[config.mk]
export PLATFORM = asap7
export DESIGN_NAME = mem_port_master
export DESIGN_NICKNAME = d
export VERILOG_FILES = /design/src/rtl/mem_port_master.sv
export SDC_FILE = /design/constraint.sdc
export NUM_CORES = 1
export LEC_CHECK = 0
export BUFFER_PORTS_ARGS = -buffer_cell BUFx4_ASAP7_75t_R
export CAP_MARGIN = 25
export CORE_MARGIN = 2
export CORE_UTILIZATION = 50
export CORNER = BC
export CTS_CLUSTER_DIAMETER = 15
export CTS_CLUSTER_SIZE = 12
export DETAILED_ROUTE_END_ITERATION = 12
export PLACE_DENSITY = 0.87
export SYNTH_ARGS = -nofsm -noshare
export SYNTH_HDL_FRONTEND = slang
export SYNTH_SLANG_ARGS = --single-unit
[constraint.sdc]
# times in ps, capacitances in fF
create_clock -name clk -period 218 [get_ports clk]
set_clock_uncertainty 5 [all_clocks]
set_input_delay 65.4 -clock clk [delete_from_list [all_inputs] [get_ports clk]]
set_output_delay 65.4 -clock clk [all_outputs]
set_load 1 [all_outputs]
[src/rtl/mem_port_master.sv]
// mem_port_master: request/response front end driving a single-port
// synchronous memory. Single-word writes are acknowledged with one beat.
// Burst reads of 1..16 beats are streamed out with a two-cycle
// issue-to-beat latency.
// Optional feature macro: MEM_RANGE_CHECK_EN. When defined, requests outside
// mem_depth are rejected with a single error beat.

`ifndef DATA_WORD_SIZE
`define DATA_WORD_SIZE 8
`endif
`ifndef DATA_ADDR_SIZE
`define DATA_ADDR_SIZE 8
`endif

module mem_port_master #(
    parameter int word_size = `DATA_WORD_SIZE,
    parameter int addr_size = `DATA_ADDR_SIZE,
    parameter int mem_depth = 2**addr_size
) (
    input  logic                 clk,
    input  logic                 rst,
    input  logic                 req_valid,
    output logic                 req_ready,
    input  logic                 req_we,
    input  logic [addr_size-1:0] req_addr,
    input  logic [word_size-1:0] req_data,
    input  logic [3:0]           req_len,
    output logic                 rsp_valid,
    output logic [word_size-1:0] rsp_data,
    output logic                 rsp_last,
    output logic                 rsp_err,
    output logic                 mem_w_en,
    output logic [addr_size-1:0] mem_addr,
    output logic [word_size-1:0] mem_d_in,
    input  logic [word_size-1:0] mem_d_out
);

    typedef enum logic [2:0] {
        ST_IDLE,
        ST_READ,
        ST_DRAIN,
        ST_WRITE,
        ST_ACK
    } state_t;

    state_t               state_reg;
    logic [3:0]           count_reg;       // read issues still to go after the current one
    logic                 pipe_valid_reg;  // a read address was issued last cycle
    logic                 pipe_last_reg;   // ... and it was the final one of the burst
    logic                 rsp_valid_reg;
    logic                 rsp_last_reg;
    logic [word_size-1:0] rsp_data_reg;
    logic                 mem_w_en_reg;
    logic [addr_size-1:0] mem_addr_reg;
    logic [word_size-1:0] mem_d_in_reg;
    logic                 range_fault;

`ifdef MEM_RANGE_CHECK_EN
    localparam logic [addr_size:0] depth_lim = (addr_size+1)'(mem_depth);

    logic                 rsp_err_reg;
    logic [addr_size:0]   start_ext;
    logic [addr_size:0]   end_ext;

    // Range test is done one bit wider than the address so the burst end never wraps
    always_comb begin
        start_ext   = {1'b0, req_addr};
        end_ext     = start_ext + (addr_size+1)'(req_len);
        range_fault = (start_ext >= depth_lim) || (!req_we && (end_ext >= depth_lim));
    end

    assign rsp_err = rsp_err_reg;
`else
    localparam int unused_mem_depth = mem_depth;

    assign range_fault = 1'b0;
    assign rsp_err     = 1'b0;
`endif

    // Control FSM with the read-return pipeline and all registered outputs
    always_ff @(posedge clk) begin
        if (rst) begin
            state_reg      <= ST_IDLE;
            count_reg      <= '0;
            pipe_valid_reg <= 1'b0;
            pipe_last_reg  <= 1'b0;
            rsp_valid_reg  <= 1'b0;
            rsp_last_reg   <= 1'b0;
            rsp_data_reg   <= '0;
            mem_w_en_reg   <= 1'b0;
            mem_addr_reg   <= '0;
            mem_d_in_reg   <= '0;
`ifdef MEM_RANGE_CHECK_EN
            rsp_err_reg    <= 1'b0;
`endif
        end else begin
            // Read data returned by the memory one cycle after issue is
            // registered straight into the response stage.
            pipe_valid_reg <= 1'b0;
            pipe_last_reg  <= 1'b0;
            rsp_valid_reg  <= pipe_valid_reg;
            rsp_last_reg   <= pipe_last_reg;
            rsp_data_reg   <= pipe_valid_reg ? mem_d_out : '0;
            mem_w_en_reg   <= 1'b0;
`ifdef MEM_RANGE_CHECK_EN
            rsp_err_reg    <= 1'b0;
`endif
            case (state_reg)
                ST_IDLE: begin
                    if (req_valid) begin
                        if (range_fault) begin
                            // Rejected: error beat next cycle, no memory access
                            state_reg     <= ST_ACK;
                            rsp_valid_reg <= 1'b1;
                            rsp_last_reg  <= 1'b1;
`ifdef MEM_RANGE_CHECK_EN
                            rsp_err_reg   <= 1'b1;
`endif
                        end else if (req_we) begin
                            state_reg    <= ST_WRITE;
                            mem_w_en_reg <= 1'b1;
                            mem_addr_reg <= req_addr;
                            mem_d_in_reg <= req_data;
                        end else begin
                            state_reg    <= ST_READ;
                            mem_addr_reg <= req_addr;
                            count_reg    <= req_len;
                        end
                    end
                end
                ST_READ: begin
                    pipe_valid_reg <= 1'b1;
                    pipe_last_reg  <= (count_reg == 4'd0);
                    if (count_reg == 4'd0) begin
                        state_reg <= ST_DRAIN;
                    end else begin
                        mem_addr_reg <= mem_addr_reg + 1'b1;
                        count_reg    <= count_reg - 1'b1;
                    end
                end
                ST_DRAIN: begin
                    // Leave once the final beat is on the outputs
                    if (rsp_last_reg) begin
                        state_reg <= ST_IDLE;
                    end
                end
                ST_WRITE: begin
                    state_reg     <= ST_ACK;
                    rsp_valid_reg <= 1'b1;
                    rsp_last_reg  <= 1'b1;
                    rsp_data_reg  <= '0;
                end
                ST_ACK: begin
                    state_reg <= ST_IDLE;
                end
                default: begin
                    state_reg <= ST_IDLE;
                end
            endcase
        end
    end

    assign req_ready = (state_reg == ST_IDLE);
    assign rsp_valid = rsp_valid_reg;
    assign rsp_last  = rsp_last_reg;
    assign rsp_data  = rsp_data_reg;
    assign mem_w_en  = mem_w_en_reg;
    assign mem_addr  = mem_addr_reg;
    assign mem_d_in  = mem_d_in_reg;

endmodule

==> Word-level counts from Yosys, hierarchy flattened <==
Cells that the tools add are included.
{ "classes": {"addsub": 2, "n_eq_ne": 8, "mux": 16, "bitwise_logic": 4, "reduce_logical": 10} }
{ "op_table": {"columns": ["cell", "n"], "rows": [
  ["$mux 8", 2],
  ["$pmux 8 s2", 1],
  ["$mux 4", 3],
  ["$pmux 3 s4", 1],
  ["$ne 2x2->1 const B", 5],
  ["$mux 3", 3],
  ["$reduce_and 3->1", 3],
  ["$add 8x1->8 const B", 1],
  ["$pmux 4 s2", 1],
  ["$eq 3x2->1 const B", 2],
  ["$reduce_or 3->1", 2],
  ["$logic_not 4->1", 1],
  ["$mux 1", 4],
  ["$not 1->1", 4],
  ["$reduce_and 4->1", 1],
  ["$sub 4x1->4 const B", 1],
  ["$eq 3x1->1 const B", 1],
  ["$logic_not 3->1", 1],
  ["$mux 2", 1],
  ["$reduce_bool 2->1", 1],
  ["$reduce_or 2->1", 1]
]} }
{ "totals": {"register_bits": 36, "input_bits": 32, "output_inout_bits": 29, "word_cells": 50} }

==> Logic depth before layout (Yosys ltp) <==
Gate-level depths: netlist of run 1.
{ "depth": {"word_depth": 3, "depth_mapped": 6, "mapped_depth_nobuf": 4} }

==> Least setup slack after synthesis of run 1 <==
No wires, ideal clock.
{ "synth_timing": {"kind": "input port to flip-flop", "from": "input port req_valid", "to": "register count_reg[0]", "setup_time_ps": 10.1, "arrival_ps": 161.0, "required_time_ps": 202.9, "slack_ps": 41.9, "path_stages": 4, "n_path_buf": 0, "path_cell_list": "INVx1 OR4x1 AO221x1 OA211x2"} }
{ "synth_between": {"elab_chain_cells": 2} }
{ "synth_rtl": {"columns": ["item", "line_no", "rtl"], "rows": [
  ["start, declared", "22", "input logic req_valid,"],
  ["$ne 2x2->1 (no line)", null, null],
  ["$reduce_and 4->1 (no line)", null, null],
  ["end signal, assigned", "127", "count_reg <= req_len;"],
  ["end signal, assigned", "138", "count_reg <= count_reg - 1'b1;"],
  ["end, declared", "47", "logic [3:0] count_reg;"]
]} }
Every way passes these cells.
A chain may end at the register's enable or synchronous reset.

==> Final worst setup path of run 1 <==
{ "layout_timing": {"from": "register state_reg[1]", "to": "output port req_ready"} }
{ "layout_between": {"elab_chain_cells": 1} }
{ "layout_rtl": {"columns": ["item", "line_no", "rtl"], "rows": [
  ["start, declared", "46", "state_t state_reg;"],
  ["start signal, assigned", "83", "state_reg <= ST_IDLE;"],
  ["start signal, assigned", "113", "state_reg <= ST_ACK;"],
  ["start signal, assigned", "120", "state_reg <= ST_WRITE;"],
  ["$logic_not 3->1", "163", "assign req_ready = (state_reg == ST_IDLE);"],
  ["end, declared", "23", "output logic req_ready,"]
]} }
Every way passes these cells.

==> impl_metrics.yaml, run 1 <==
clock_tree:
  path_clk_slew_ps: 25
  clock_latency_ps: 38
  clock_path_buffers: 2
  htree_num_levels: 2
  cts_root_buf: "BUFx2"
  cts_sinks: 36
  cts_buffers: 5
  cts_tree: "done"
  hold_buffers: 0
floorplan:
  core.rowCount: 25
  start_util_pct: 53.48
  die_area_um2: 123.6
  die_h_um: 11.12
  boundaryPins: 61
  core_area_um2: 47.39
  die_width_um: 11.12
detailed_routing:
  vias_per_cell: 6.425
  wl_m3_um: 245
  drtIter0Drc: 73
  wl_per_cell_um: 1.816
  dr_total_vias: 2024
  dr.pass1.iters: 4
  wl_m4_um: 82
  detail-route-antenna-nets: 0
  m2_length_um: 222
  drc_errors: 0
  drt-total-wl_um: 572
yosys:
  syn_nets: 235
  syn_area_per_cell_um2: 0.1248
  yosys.cell_types.count: 30
  synthAdderAreaFrac_pct: 0
  ys.warnings.count: 1
  synthSimpleGateAreaFrac_pct: 22.32
  ys_seq_area_share_pct: 41.43
  synth_xor_area_share_pct: 0
  syn-cell-area_um2: 25.34
  ys_seq_elements: 36
  synth_compound_area_share_pct: 24.86
  synth_comb_area_leader: "compound AO/OA/AOI/OAI gates"
  syn_inst: 203
sta:
  slew_violations: 0
  fin_tns_setup_ps: 0
  relSlewSlack_pct: 78.41
  rsz0062_at_grt: "false"
  setup_viol: 0
  worstMarginPinSlew_ps: 69.08
  fin_crit_ps: 209.6
  post-route-period-util_pct: 96.13
  max_freq_ghz: 4.772
  finalHoldViolCount: 0
flow_run:
  drv_cap: 0
pwr:
  vdd_drop_max_mv: 6.036
  p_leak_nw: 21.06
  powerDensity_mw_per_mm2: 20370
setup_path:
  cp-end-kind: "output pin"
  start_kind: "flop"
  crit_fanout: 6
  cp.required_ps: 148
  critPathKind: "flop to output pin"
  critPathArrivalTime_ps: 139
status:
  run_status: "finished, final reports clean"
min_path:
  hold_class: "flop to flop"
grt:
  grt_pass1_vias: 1899
  grt_util_all_layers_pct: 5.658
  grt.overflow.total: 0
  grt_max_degree: 17
  grt_pass1_wl_um: 919
cells_and_area:
  nets: 296
  drive_gt1_share_pct: 43.40
  areaGrowthSynthToFinish_pct: 32.11
  antenna_cells: 0
  fin_util_pct: 70.65
  fillers: 229
place:
  io_buffers: 59
  place_congestion: 0.5338
  dpl.hpwl_um: 449.9
per-stage QoR:
stage | setup slack [ps] | total power, mW | hold slack [ps] | area, um^2 | std cells
floorplan | 41.86 | 0.4379 | 26.41 | 25.34 | 203
global placement | 15.68 | 0.4933 | 26.61 | 32.35 | 307
detailed placement | 15.24 | 0.4946 | 27.54 | 32.35 | 307
CTS | 1.560 | 0.6817 | 28.18 | 33.37 | 315
global route | 3.114 | 0.7007 | 29.38 | 33.48 | 315
finish | 8.446 | 0.6818 | 28.00 | 33.48 | 315
layer usage:
| layer | vias up | part of all wire, % | track usage [%] |
|---|---|---|---|
| M5 | 0 | 3.8 | 1.699 |
| M2 | 1027 | 39 | 12.40 |
| M3 | 150 | 43 | 10.41 |
| M6 | 0 | 0 | 0 |
| M7 | - | 0 | 0 |
| M4 | 24 | 14 | 3.113 |
| M1 | 823 | - | - |
cells in the mapped netlist:
library cell,count,share of area [%]
NAND2x1,7,2.4
TIELOx1,1,0.17
AND4x2,1,0.46
AO22x1,4,2.1
INVx1,37,6.4
OR3x1,2,0.69
OA211x2,12,5.5
BUFx2,10,2.9
OR4x2,2,0.92
NOR2x1,10,3.5
AND3x1,6,2.1
OA21x2,2,0.81
OR2x4,1,0.46
DFFHQNx1,36,41
AO21x1,17,5.9
AOI22x1,2,1.2
NAND2x2,2,1.2
OAI21x1,4,1.8
AND5x1,4,1.8
AND4x1,3,1.2
NOR3x1,1,0.63
OR3x2,2,0.81
AND2x2,13,4.5
OR2x2,1,0.35
AND2x4,1,0.58
AO32x1,14,6.4
AO221x1,2,1.2
INVx2,1,0.23
OR4x1,2,0.81
BUFx6f,3,1.7
path summary, 6_finish.rpt:
path | from | end | slack [ps] | cells past startpoint
setup / recovery | state_reg[1] | req_ready | 8 | 2
hold / removal | pipe_last_reg | rsp_last | 28 | 1
setup reg to reg | state_reg[1] | count_reg[0] | 25 | 4
hold reg to reg | pipe_last_reg | rsp_last | 28 | 1
final cells by class:
type	instances	area (um^2)	area share, %
multi-input combinational	115	12.07	36.06
tap	50	1.458	4.355
timing repair buffer	67	6.721	20.08
tie	1	0.04374	0.1307
sequential	36	10.51	31.40
inverter	38	1.677	5.009
clock buffer	8	0.9914	2.962
logic make-up after synthesis:
| group | count (synthesis) |
|---|---|
| AND/OR/NAND/NOR | 58 |
| other | 1 |
| AO/OA/AOI/OAI | 57 |
| buffers and inverters | 51 |
| flip-flops | 36 |
timing repair:
item,in CTS,in global routing
endpoints found under the setup margin,1,1
setup buffers,0,0
resized for setup,2,1
endpoints found under the hold margin,0,0
critical path, stage by stage (launching register included):
cell and delay, ps:
DFFHQNx2 55, AND3x4 26, BUFx4 20
power by group:
| group | total, mW | internal, mW | switching (mW) |
|---|---|---|---|
| Sequential | 0.299 | 0.281 | 0.0189 |
| Combinational | 0.188 | 0.104 | 0.0835 |
| Clock | 0.194 | 0.109 | 0.0859 |
cells in the final DEF (no fill, tap or decap):
master     n
BUFx24     1
OA211x2   12
BUFx3      8
AND4x2     1
OR4x1      2
OR2x2      1
AOI22x1    2
AND5x1     4
BUFx4     59
INVx2      1
BUFx4f     1
AO32x1    14
AO21x1    17
AND3x4     1
OR3x2      2
OA21x2     2
NAND2x1    7
BUFx2      6
NAND2x2    2
NOR3x1     1
OR2x4      1
AND3x1     5
OR3x1      2
AO221x1    2
AND2x4     1
OAI21x1    4
DFFHQNx2   1
AO22x1     4
DFFHQNx1  35
AND2x2    13
OR4x2      2
NOR2x1    10
AND4x1     3
TIELOx1    1
INVx1     37
No activity file was read; power rests on OpenSTA's default activity.
==> run 2, diff against run 1 <==
Settings changed: CORE_ASPECT_RATIO set to 1.75, CTS_CLUSTER_DIAMETER 15 to 30.
==> impl_metrics.yaml, run 2 (synthesis results as in run 1) <==
sta:
  setup_viol: 0
  fin_tns_setup_ps: 0
  finalHoldViolCount: 0
  hold_ws_ps: 27.97
  max_freq_ghz: 4.720
  post-route-period-util_pct: 97.19
  rsz0062_at_grt: "false"
  relSlewSlack_pct: 77.32
  fin_crit_ps: 211.9
  worstMarginPinSlew_ps: 72.56
  slew_violations: 0
cells_and_area:
  areaGrowthSynthToFinish_pct: 33.95
  final_cells: 333
  layout_commonest_cell: "BUFx4"
  final_cell_mix: "BUFx4, INVx1, DFFHQNx1, AO21x1, AO32x1"
  nets: 296
  fin_area_um2: 33.94
  drive_gt1_share_pct: 43.40
  antenna_cells: 0
detailed_routing:
  drc_errors: 0
  wl_m4_um: 56
  dr.pass1.iters: 3
  m2_length_um: 197
  dr_total_vias: 2009
  drtIter0Drc: 45
  drt-total-wl_um: 579
  wl_per_cell_um: 1.739
  detail-route-antenna-nets: 0
  wl_m3_um: 297
  vias_per_cell: 6.033
pwr:
  netSwitchingFraction_pct: 28.67
  vdd_drop_max_mv: 9.343
  comb_power_share_pct: 28.0
  power.switching_mw: 0.1943
  pwr-share-clk_pct: 27.8
  totalPowerFinal_mw: 0.6776
  p_leak_nw: 21.03
  seqPwrFrac_pct: 44.2
  internal_power_mw: 0.4833
  powerDensity_mw_per_mm2: 19960
clock_tree:
  clock_path_buffers: 2
  path_clk_slew_ps: 28
  cts_buffers: 5
  clock_latency_ps: 39
  cts_tree: "done"
  cts_sinks: 36
  htree_num_levels: 2
  cts_root_buf: "BUFx2"
grt:
  grt_pass1_wl_um: 937
  grt_pass1_vias: 2019
  grt.overflow.total: 0
  grt_util_all_layers_pct: 5.626
  grt_max_degree: 16
setup_path:
  cp-end-kind: "output pin"
  cp.required_ps: 148
  crit_fanout: 5
  start_kind: "flop"
  critPathArrivalTime_ps: 141
  critPathKind: "flop to output pin"
floorplan:
  boundaryPins: 61
  die_area_um2: 125.9
  die_h_um: 13.42
  core.rowCount: 34
  start_util_pct: 52.16
  core_area_um2: 48.58
  die_width_um: 9.381
flow_run:
  drv_cap: 0
place:
  io_buffers: 59
  post_dp_cell_area_um2: 32.79
  dp.cells: 324
  place_congestion: 0.5363
  dpl.hpwl_um: 469.2
status:
  run_status: "finished, final reports clean"
min_path:
  hold_class: "flop to flop"
==> run 2: cell count changes in the layout (fill, tap and decap cells not counted) <==
cell    delta
BUFx2      -1
INVx5      +1
BUFx12     +2
BUFx4f     -1
BUFx24     -1
==> run 2: final timing paths <==
kind / start / slack (ps) / cells past startpoint / endpoint
setup / recovery: state_reg[2] / 6 / 2 / req_ready
hold / removal: pipe_last_reg / 28 / 1 / rsp_last
hold reg to reg: pipe_last_reg / 28 / 1 / rsp_last
setup reg to reg: state_reg[1] / 26 / 5 / mem_addr[5]
==> run 2: stage by stage <==
stage,utilization (%),setup slack (ps)
after detailed placement,67.50,15.02
after floorplan,-,41.86
after global placement,67.50,16.63
after CTS,69.66,1.725
final,69.87,6.131
after global routing,69.87,0.4937
==> run 2: what timing repair did <==
action	in CTS	in global routing
setup buffers	1	0
cloned	0	0
hold buffers	0	0
setup endpoints to repair	1	1
gates resized for setup	2	1
==> run 2: area by class of cell <==
class / count / area (um^2)
fillers: 279 / 14.64
tie cells: 1 / 0.04374
well taps: 68 / 1.983
repair buffers: 67 / 6.721
clock buffers: 7 / 0.8311
flip-flops and latches: 36 / 10.51
multi-input cells: 115 / 12.07
inverters: 38 / 1.677
clock inverters: 1 / 0.1021
==> run 2: power by group through the flow <==
stage	Sequential (mW)	Combinational (mW)	Clock (mW)
4_1_cts	0.299	0.189	0.189
6_report	0.300	0.189	0.189
2_1_floorplan	0.306	0.132	0
5_1_grt	0.301	0.198	0.198
3_5_place_dp	0.310	0.185	0
3_3_place_gp	0.310	0.183	0
==> run 2: critical path, cell delays in order, from the launching register on <==
cell	delay, ps
DFFHQNx1	52
AND3x4	30
BUFx4	20
==> run 2: metal layers <==
layer / up-vias / share of wire, % / global-route usage (%)
M4: 30 / 9.7 / 2.569
M2: 1028 / 34 / 10.36
M6: 0 / 0 / 0
M5: 0 / 4.5 / 2.017
M7: - / 0 / 0
M3: 128 / 51 / 12.22
M1: 823 / - / -
